[config.mk]
export PLATFORM = ihp-sg13g2
export DESIGN_NAME = svi_lane_reader_flat
export DESIGN_NICKNAME = d
export VERILOG_FILES = /design/src/rtl/svi_lane_reader_pkg.sv /design/src/rtl/svi_lane_reader_if.sv /design/src/rtl/svi_lane_reader_rr_arbiter.sv /design/src/rtl/svi_lane_reader.sv /design/src/flat_wrapper.sv
export SDC_FILE = /design/constraint.sdc
export NUM_CORES = 1
export LEC_CHECK = 0
export BUFFER_PORTS_ARGS = -buffer_cell sg13g2_buf_2
export CAP_MARGIN = 40
export CORE_ASPECT_RATIO = 0.5
export CORE_MARGIN = 20
export CORE_UTILIZATION = 50
export CTS_BUF_LIST = sg13g2_buf_8
export CTS_CLUSTER_SIZE = 7
export DETAILED_ROUTE_END_ITERATION = 6
export GPL_ROUTABILITY_DRIVEN = 1
export PLACE_DENSITY = 0.77
export SLEW_MARGIN = 15
export SYNTH_ARGS = -nofsm -noshare
export SYNTH_HDL_FRONTEND = slang
export SYNTH_HIERARCHICAL = 1
export SYNTH_SLANG_ARGS = --single-unit
export TNS_END_PERCENT = 5
[constraint.sdc]
create_clock -name i_clk -period 1.8 [get_ports i_clk]
set_input_delay 0.36 -clock i_clk [delete_from_list [all_inputs] [get_ports i_clk]]
set_output_delay 0.36 -clock i_clk [all_outputs]
set_load 0.05 [all_outputs]
[src/rtl/svi_lane_reader_pkg.sv]
// Shared types and helpers for the lane-bus reader: default geometry, the lane
// triple record, and lane-index arithmetic used by the dispatch pointer.
package svi_pkg;

  localparam int N_LANES_DEF = 8;
  localparam int W_DEF       = 8;
  localparam int CNT_W_DEF   = 16;
  localparam int LANE_IDX_W  = $clog2(N_LANES_DEF);

  typedef struct packed {
    logic [W_DEF-1:0] x;
    logic [W_DEF-1:0] y;
    logic [W_DEF-1:0] z;
  } lane_t;

  // Successor of a lane index on the ring of n lanes.
  function automatic int next_lane(input int idx, input int n);
    return (idx + 1 >= n) ? 0 : idx + 1;
  endfunction

endpackage

[src/rtl/svi_lane_reader_if.sv]
// Lane bus between the per-lane producers / downstream consumer (master) and the
// reader (slave): per-lane offer/free handshake plus the serialised output stream.
interface svi_lane_reader_if #(
  parameter int N_LANES = 8,
  parameter int W       = 8,
  parameter int CNT_W   = 16
);

  localparam int IW = $clog2(N_LANES);

  logic [N_LANES-1:0]   i_lane_vld;
  logic [N_LANES*W-1:0] i_lane_x;
  logic [N_LANES*W-1:0] i_lane_y;
  logic [N_LANES*W-1:0] i_lane_z;
  logic [N_LANES-1:0]   o_lane_rdy;
  logic                 o_vld;
  logic                 i_rdy;
  logic [IW-1:0]        o_idx;
  logic [W-1:0]         o_a;
  logic [W-1:0]         o_b;
  logic [W-1:0]         o_c;
  logic [CNT_W-1:0]     o_cnt;

  modport master (
    output i_lane_vld, i_lane_x, i_lane_y, i_lane_z, i_rdy,
    input  o_lane_rdy, o_vld, o_idx, o_a, o_b, o_c, o_cnt
  );

  modport slave (
    input  i_lane_vld, i_lane_x, i_lane_y, i_lane_z, i_rdy,
    output o_lane_rdy, o_vld, o_idx, o_a, o_b, o_c, o_cnt
  );

endinterface

[src/rtl/svi_lane_reader_rr_arbiter.sv]
// Combinational round-robin pick: first requesting lane at or after ptr, wrapping
// modulo N_LANES. The pointer register itself lives in the caller.
module svi_rr_arbiter #(
  parameter int N_LANES = 8,
  parameter int IW      = $clog2(N_LANES)
) (
  input  logic [N_LANES-1:0] req,
  input  logic [IW-1:0]      ptr,
  output logic [N_LANES-1:0] gnt,
  output logic [IW-1:0]      gnt_idx,
  output logic               any
);

  int j;

  always_comb begin
    gnt     = '0;
    gnt_idx = '0;
    any     = 1'b0;
    j       = 0;
    for (int i = 0; i < N_LANES; i++) begin
      j = int'(ptr) + i;
      if (j >= N_LANES) j = j - N_LANES;
      if (!any && req[j]) begin
        any     = 1'b1;
        gnt[j]  = 1'b1;
        gnt_idx = IW'(j);
      end
    end
  end

endmodule

[src/rtl/svi_lane_reader.sv]
// Reader end of the lane bus: one holding register per lane, round-robin dispatch
// into a single output register stage, and a wrapping delivered-word counter.
module svi_lane_reader
  import svi_pkg::*;
#(
  parameter int N_LANES = N_LANES_DEF,
  parameter int W       = W_DEF,
  parameter int CNT_W   = CNT_W_DEF
) (
  input logic              i_clk,
  input logic              i_rst,
  svi_lane_reader_if.slave bus
);

  localparam int IW = $clog2(N_LANES);

  typedef struct packed {
    logic [W-1:0] x;
    logic [W-1:0] y;
    logic [W-1:0] z;
  } word_t;

  logic [N_LANES-1:0] pend_p0;
  logic [N_LANES-1:0] accept;
  logic [N_LANES-1:0] take;
  word_t              hold_vec [N_LANES];

  logic [N_LANES-1:0] gnt;
  logic [IW-1:0]      gnt_idx;
  logic               gnt_any;
  logic [IW-1:0]      ptr;
  logic               slot_free;

  logic               vld_p1;
  logic [IW-1:0]      idx_p1;
  word_t              out_p1;
  logic [CNT_W-1:0]   cnt;

  // Lane readiness depends only on registered state and reset, never on i_lane_vld.
  assign bus.o_lane_rdy = ~pend_p0 & {N_LANES{~i_rst}};
  assign accept         = bus.i_lane_vld & bus.o_lane_rdy;
  assign slot_free      = ~vld_p1 | bus.i_rdy;
  assign take           = slot_free ? gnt : '0;

  // ---- p0: per-lane holding registers ----
  for (genvar n = 0; n < N_LANES; n++) begin : g_lane
    word_t hold;

    always_ff @(posedge i_clk) begin
      if (accept[n]) begin
        hold.x <= bus.i_lane_x[n*W +: W];
        hold.y <= bus.i_lane_y[n*W +: W];
        hold.z <= bus.i_lane_z[n*W +: W];
      end
    end

    assign hold_vec[n] = hold;
  end

  // A lane cannot accept and be dispatched on the same edge, so set/clear never collide.
  always_ff @(posedge i_clk) begin
    if (i_rst) pend_p0 <= '0;
    else       pend_p0 <= (pend_p0 | accept) & ~take;
  end

  svi_rr_arbiter #(
    .N_LANES (N_LANES),
    .IW      (IW)
  ) u_arb (
    .req     (pend_p0),
    .ptr     (ptr),
    .gnt     (gnt),
    .gnt_idx (gnt_idx),
    .any     (gnt_any)
  );

  // ---- p1: output register stage and dispatch pointer ----
  always_ff @(posedge i_clk) begin
    if (i_rst) begin
      vld_p1 <= 1'b0;
      idx_p1 <= '0;
      out_p1 <= '0;
      ptr    <= '0;
    end else if (slot_free) begin
      vld_p1 <= gnt_any;
      if (gnt_any) begin
        idx_p1 <= gnt_idx;
        out_p1 <= hold_vec[gnt_idx];
        ptr    <= IW'(next_lane(int'(gnt_idx), N_LANES));
      end
    end
  end

  always_ff @(posedge i_clk) begin
    if (i_rst)                    cnt <= '0;
    else if (vld_p1 && bus.i_rdy) cnt <= cnt + 1'b1;
  end

  assign bus.o_vld = vld_p1;
  assign bus.o_idx = idx_p1;
  assign bus.o_a   = out_p1.x;
  assign bus.o_b   = out_p1.y;
  assign bus.o_c   = out_p1.z;
  assign bus.o_cnt = cnt;

endmodule

[src/flat_wrapper.sv]
// flat-port wrapper written by rule: the top's interface ports become plain ports
module svi_lane_reader_flat import svi_pkg::*;
#(
  parameter int N_LANES = N_LANES_DEF,
  parameter int W       = W_DEF,
  parameter int CNT_W   = CNT_W_DEF
)
  (i_clk, i_rst, bus_i_lane_vld, bus_i_lane_x, bus_i_lane_y, bus_i_lane_z, bus_i_rdy, bus_o_lane_rdy, bus_o_vld, bus_o_idx, bus_o_a, bus_o_b, bus_o_c, bus_o_cnt);
  svi_lane_reader_if #(.N_LANES(N_LANES), .W(W), .CNT_W(CNT_W)) bus_i ();
  input logic i_clk;
  input logic i_rst;
  input wire logic [$bits(bus_i.i_lane_vld)-1:0] bus_i_lane_vld;
  input wire logic [$bits(bus_i.i_lane_x)-1:0] bus_i_lane_x;
  input wire logic [$bits(bus_i.i_lane_y)-1:0] bus_i_lane_y;
  input wire logic [$bits(bus_i.i_lane_z)-1:0] bus_i_lane_z;
  input wire logic [$bits(bus_i.i_rdy)-1:0] bus_i_rdy;
  output wire logic [$bits(bus_i.o_lane_rdy)-1:0] bus_o_lane_rdy;
  output wire logic [$bits(bus_i.o_vld)-1:0] bus_o_vld;
  output wire logic [$bits(bus_i.o_idx)-1:0] bus_o_idx;
  output wire logic [$bits(bus_i.o_a)-1:0] bus_o_a;
  output wire logic [$bits(bus_i.o_b)-1:0] bus_o_b;
  output wire logic [$bits(bus_i.o_c)-1:0] bus_o_c;
  output wire logic [$bits(bus_i.o_cnt)-1:0] bus_o_cnt;
  assign bus_i.i_lane_vld = bus_i_lane_vld;
  assign bus_i.i_lane_x = bus_i_lane_x;
  assign bus_i.i_lane_y = bus_i_lane_y;
  assign bus_i.i_lane_z = bus_i_lane_z;
  assign bus_i.i_rdy = bus_i_rdy;
  assign bus_o_lane_rdy = bus_i.o_lane_rdy;
  assign bus_o_vld = bus_i.o_vld;
  assign bus_o_idx = bus_i.o_idx;
  assign bus_o_a = bus_i.o_a;
  assign bus_o_b = bus_i.o_b;
  assign bus_o_c = bus_i.o_c;
  assign bus_o_cnt = bus_i.o_cnt;
  svi_lane_reader #(.N_LANES(N_LANES), .W(W), .CNT_W(CNT_W)) u_core (.i_clk(i_clk), .i_rst(i_rst), .bus(bus_i));
endmodule
Yosys cells after proc, flatten, opt, wreduce, memory -nomap -nowiden
Index checks and enable logic that the tools add are counted.
{ "totals": {"out_inout_bits": 52, "inputBits": 203, "reg_bits": 247} }
{ "op_classes": {"bitwise": 17, "reduce_logical": 24, "order_cmp": 26, "muxes": 77, "n_addsub": 17} }
{ "op_table": {"columns": ["op", "n"], "rows": [
  ["$ge A32 B1 Y1 const B", 8],
  ["$lt A32 B5 Y1 const B", 8],
  ["$mux W32", 8],
  ["$bmux W24 S3", 1],
  ["$mux W8", 9],
  ["$or A8 B8 Y8", 8],
  ["$mux W24", 2],
  ["$ge A4 B4 Y1 const B", 9],
  ["$sub A4 B4 Y5 const B", 7],
  ["$mux W1", 32],
  ["$mux W3", 9],
  ["$and A8 B8 Y8", 3],
  ["$bmux W1 S3", 8],
  ["$demux W1 S3", 8],
  ["$add A16 B1 Y16 const B", 1],
  ["$add A3 B3 Y4 const B", 4],
  ["$logic_and A1 B1 Y1", 16],
  ["$not A8 Y8", 2],
  ["$add A3 B1 Y4 const B", 2],
  ["$add A3 B2 Y4 const B", 2],
  ["$logic_not A1 Y1", 7],
  ["$sub A3 B4 Y5 const B", 1],
  ["$ge A3 B4 Y1 const B", 1],
  ["$not A3 Y4", 1],
  ["other kinds (3)", 4]
]} }

Logic depth before layout (Yosys ltp)
{ "logic_depth": {"ltp_word": 31, "depth_mapped": 16} }

Modules after synthesis
The synthesis kept the hierarchy.
{ "modules_own_cells": {"columns": ["module", "area_each_um2", "n_inst", "cells_each"], "rows": [
  ["svi_lane_reader", 20328.5, 1, 767],
  ["svi_rr_arbiter", 2487.3, 1, 198]
]} }

Worst setup path before layout
Ideal clock, no wire load.
{ "synth_timing": {"path_type": "register to register", "startpoint": "reg u_core.ptr[0]", "endpoint": "reg u_core.out_p1 (netlist bit u_core/bus.o_c[1])", "setup_ns": 0.128, "required_time_ns": 1.672, "path_buffers": 4, "t_arrival_ns": 1.899, "setup_slack_ns": -0.228, "stages_incl_launch_ff": 16, "path_cell_list": "dfrbpq_1 -> buf_16 -> buf_16 -> nand2_2 -> xnor2_1 -> mux2_2 -> a221oi_1 -> nor4_1 -> a22oi_1 -> and3_1 -> buf_2 -> buf_2 -> mux4_1 -> nor2b_1 -> a21oi_1 -> a21oi_1"} }
{ "synth_via": {"elab_chain_len": 31, "word_cells_on_any_way": 90, "classes_between": "add/sub (15); order compare (8); mux (51); bitwise (1); reduce/logical (15)"} }
{ "synth_rtl": {"columns": ["item", "line_no", "source"], "rows": [
  ["start: declaration", "svi_lane_reader.sv:31", "logic [IW-1:0] ptr;"],
  ["start signal: assignment", "svi_lane_reader.sv:89", "ptr <= IW'(next_lane(int'(gnt_idx), N_LANES));"],
  ["parallel branches: the longest is 26 deep, another holds $sub A4 B4 Y5", null, null],
  ["$mux W3 (*)", "svi_lane_reader_rr_arbiter.sv:24", "if (!any && req[j]) begin"],
  ["named net u_core.gnt_idx[1]", "svi_lane_reader.sv:29", "logic [IW-1:0] gnt_idx;"],
  ["$not A3 Y4 (not written as such) (*)", "svi_lane_reader.sv:88", "out_p1 <= hold_vec[gnt_idx];"],
  ["$bmux W24 S3 (*)", "svi_lane_reader.sv:88", null],
  ["$mux W24 (not written as such) (*) (2 in a row)", "svi_lane_reader.sv:88", null],
  ["end signal: assignment", "svi_lane_reader.sv:88", null],
  ["end: declaration", "svi_lane_reader.sv:36", "word_t out_p1;"]
]} }
Mark *: on every way through the listed nets, which the timed path passes. The select of a mux whose other input is x is not followed.
A chain may end at the register's enable or synchronous reset.

Worst setup path after layout
{ "layout_timing": {"startpoint": "reg u_core.ptr[0]", "endpoint": "reg u_core.out_p1 (netlist bit u_core/bus.o_b[4])"} }
The elaborated chain is that of the path after synthesis.

==> flow_metrics.env <==
export IMPL_topRoutingLayerUsed="Metal5"
export IMPL_route_metal3_wl_microns=20600
export IMPL_p_clk_share_pct=12.7
export IMPL_first_pass_iters=5
export IMPL_cts_tree="done"
export IMPL_worstRegToRegCells=15
export IMPL_cp_required_ns=1.97
export IMPL_grt_overflow_total=0
export IMPL_violations="negative setup slack"
export IMPL_drc=0
export IMPL_area_growth_pct=30.3
export IMPL_ant_nets=0
export IMPL_cellLeakagePower_nw=1160
export IMPL_min_delay_start="bus_i_lane_y[52]"
export IMPL_fp_dieW_microns=342
export IMPL_ff2ff_setup_slack_ns=-0.34
export IMPL_synth_seq_area_share_pct=53.0
export IMPL_drive_gt1_share_pct=25.8
export IMPL_period_share_pct=119
export IMPL_switching_share_pct=28.5
export IMPL_io_buffers=254
export IMPL_dp_hpwl_microns=44100
export IMPL_status="complete, but fails checks"
export IMPL_cts_sinks=247
export IMPL_start_util_pct=51.3
export IMPL_crit_type="flip-flop to flip-flop"
export IMPL_cp_end_kind="flip-flop"
export IMPL_rows=39
export IMPL_slew_limit_headroom_pct=84.1
export IMPL_p_sw_w=0.00783
export IMPL_max_freq_mhz=468
export IMPL_cts_hold_buffers=0
export IMPL_crit_start="u_core/ptr[0]"
export IMPL_dpl_cell_area_sq_mm=0.0279
export IMPL_ys_warn_count=5
export IMPL_clock_latency_ns=0.30
export IMPL_ys_flop_type="dfrbpq_1"
export IMPL_path_cells="buf_8, nand2_2, xnor2_1, mux2_2, a221oi_1, buf_2, nor4_1, a22oi_1, and3_1, buf_8, buf_16, buf_16, mux4_1, a21oi_2, a21oi_1"
export IMPL_cts_made_buffers=45
export IMPL_combPwrFrac_pct=48.9
export IMPL_syn_inst=965
export IMPL_fin_ws_ns=-0.338
export IMPL_setup_viol=32
export IMPL_cp_max_fo=8
export IMPL_rsz0062_at_grt="yes"
export IMPL_max_vdd_ir_drop_mv=9.09
export IMPL_synth_area_leaders="dfrbpq_1 (53%), mux2_1 (17%), mux4_1 (9.9%)"
export IMPL_pre_cts_ws_ns=-0.472
export IMPL_num_tap_cells=0
export IMPL_syn_area_per_cell_sq_um=23.6
export IMPL_avgRoutedWirePerCell_microns=32.7
export IMPL_min_to="u_core/g_lane[6].hold[12]"
export IMPL_grt_pass1_wl_microns=79600
export IMPL_viasPerCell=5.86
export IMPL_drtIter0Drc=651
export IMPL_tns_ns=-7.77
export IMPL_worstReg2RegStart="u_core/ptr[0]"
export IMPL_crit_path_start_kind="flip-flop"
export IMPL_drt_total_wl_microns=54500
export IMPL_die_y_microns=191
export IMPL_slew_violations=0
export IMPL_fin_skew_ns=0.0222
export IMPL_synth_distinct_cells=38
export IMPL_cp_arrival_ns=2.31
export IMPL_io_pins=255
export IMPL_period_needed_ns=2.14
export IMPL_fp_dieArea_sq_mm=0.0654
export IMPL_num_vias=9778
export IMPL_timing_rr_end="u_core/bus.o_b[4]"
export IMPL_wl_metal4_microns=2160
export IMPL_critPathMaxStageDelay_ns=0.26
export IMPL_grt_total_usage_pct=10.7
export IMPL_cts_max_level=3
export IMPL_stdcell_area_sq_mm=0.0297
export IMPL_seqPwrFrac_pct=38.4
export IMPL_gp_congestion=0.562
export IMPL_synth_top_area_share_pct=53.0
export IMPL_grt_pass1_vias=10100
export IMPL_crit_slowest_cell="mux2_2"
export IMPL_hold_path_class="input port to flip-flop"
export IMPL_clockBufferDepth=3
export IMPL_wirelength_metal2_microns=31700
export IMPL_intPower_w=0.0197
export IMPL_synth_seq_cells=247
export IMPL_n_antenna_cell=0
export IMPL_tightest_slew_ns=0.400
export IMPL_synth_area_leader_cell="dfrbpq_1"
export IMPL_cts_root_buf="buf_8"
export IMPL_grt_start_max_net_pins=9
export IMPL_drv_fanout=0
export IMPL_cap_violations=0
export IMPL_coreArea_sq_mm=0.0445
export IMPL_synth_area_sq_mm=0.0228
export IMPL_min_path_cells=2
export IMPL_path_clk_slew_ns=0.03
export IMPL_finalNetCount=1867
export IMPL_hold_viol=0
export IMPL_antenna_found_initial=0
export IMPL_power_density_mw_per_mm2=925
[state kept, by name, summed over array words and instances (netlist names)]
name,flops
u_core/bus.o_idx,3
u_core/bus.o_vld,1
u_core/ptr,3
u_core/bus.o_a,8
u_core/bus.o_b,8
u_core/bus.o_c,8
u_core/g_lane.hold,192
u_core/pend_p0,8
u_core/bus.o_cnt,16
[kinds of logic (layout without fill, tap and decap cells)]
kind of cell	count (synthesis)	count (layout)	synth area share [%]
AO/OA/AOI/OAI	149	149	6.26
XOR/XNOR	13	13	0.827
buffers and inverters	91	550	5.21
flip-flops	247	247	53.0
multiplexers	275	275	27.0
other	1	247	0.0318
AND/OR/NAND/NOR	189	189	7.60
[how the worst max path moves through the flow]
stage                              to  slack, ns  depth (start not counted)
global route        u_core/bus.o_b[5]      -0.42                         15
floorplan           u_core/bus.o_a[0]      -0.14                         15
finish              u_core/bus.o_b[4]      -0.34                         15
CTS                 u_core/bus.o_c[3]      -0.28                         15
global placement    u_core/bus.o_b[1]      -0.44                         16
detailed placement  u_core/bus.o_b[1]      -0.47                         16
[stage by stage]
stage          util [%]  hold WS [ns]  total power (W)  instances
6_report           66.8         0.261           0.0275       1670
5_1_grt            66.8         0.218           0.0286       1670
4_1_cts            66.6         0.225           0.0272       1669
3_5_place_dp       62.7         0.310           0.0226       1596
3_3_place_gp       62.7         0.309           0.0223       1595
2_1_floorplan         -         0.299           0.0191       1211
[layer usage]
layer | global-route usage (%) | vias to the layer above
Metal1 | - | 4958
Metal2 | 29.3 | 4495
Metal3 | 14.8 | 320
Metal4 | 0.179 | 5
Metal5 | 0 | -
[layout by cell type, fill, tap and decap left out, types with 7 or more instances in the layout]
cell type	count
dfrbpq_2	8
nor2b_1	25
a221oi_1	7
a21oi_1	62
nand2b_1	11
buf_1	157
buf_16	9
buf_2	285
o21ai_1	51
nor2_1	35
and2_1	13
nor2b_2	8
nand2_1	26
mux4_1	59
xnor2_1	7
a21oi_2	17
nand4_1	10
mux2_1	214
tiehi	247
buf_8	78
inv_1	14
dfrbpq_1	239
nand3_1	16
[cell type report]
type / count / area (sq um)
inverter: 12 / 67.1
clock buffer: 49 / 1160
timing repair buffer: 485 / 4890
sequential: 247 / 12100
clock inverter: 4 / 27.2
multi-input combinational: 626 / 9690
tie: 247 / 1790
fill: 2029 / 14800
[repair_timing]
item / in CTS / in global routing
pin swaps: 33 / 17
setup endpoints to repair: 31 / 38
setup buffers: 20 / 1
gates resized for setup: 54 / 23
[worst max-delay path: cells and delay by family, from the launching register on]
kind                      cells  cell delay, ns
muxes                         2            0.44
and+or+nand+nor               3            0.26
xor gates and xnor gates      1            0.21
AOI/OAI and AO/OA             4            0.36
DFF                           1            0.22
buffers and inverters         5            0.53
[cell usage after synthesis (all sizes together) (10+ instances only)]
cell type and count:
a21oi 79, and2 14, buf 79, dfrbpq 247, inv 12, mux2 216
mux4 59, nand2 30, nand2b 11, nand3 16, nand4 10, nor2 41
nor2b 33, o21ai 51
[power groups by stage]
stage,clock (W),combinational (W),sequential [W]
floorplan,0,0.00845,0.0106
global placement,0,0.0118,0.0106
detailed placement,0,0.0120,0.0106
CTS,0.00351,0.0131,0.0106
global route,0.00373,0.0141,0.0107
finish,0.00350,0.0135,0.0106
No activity file was read; power rests on OpenSTA's default activity.
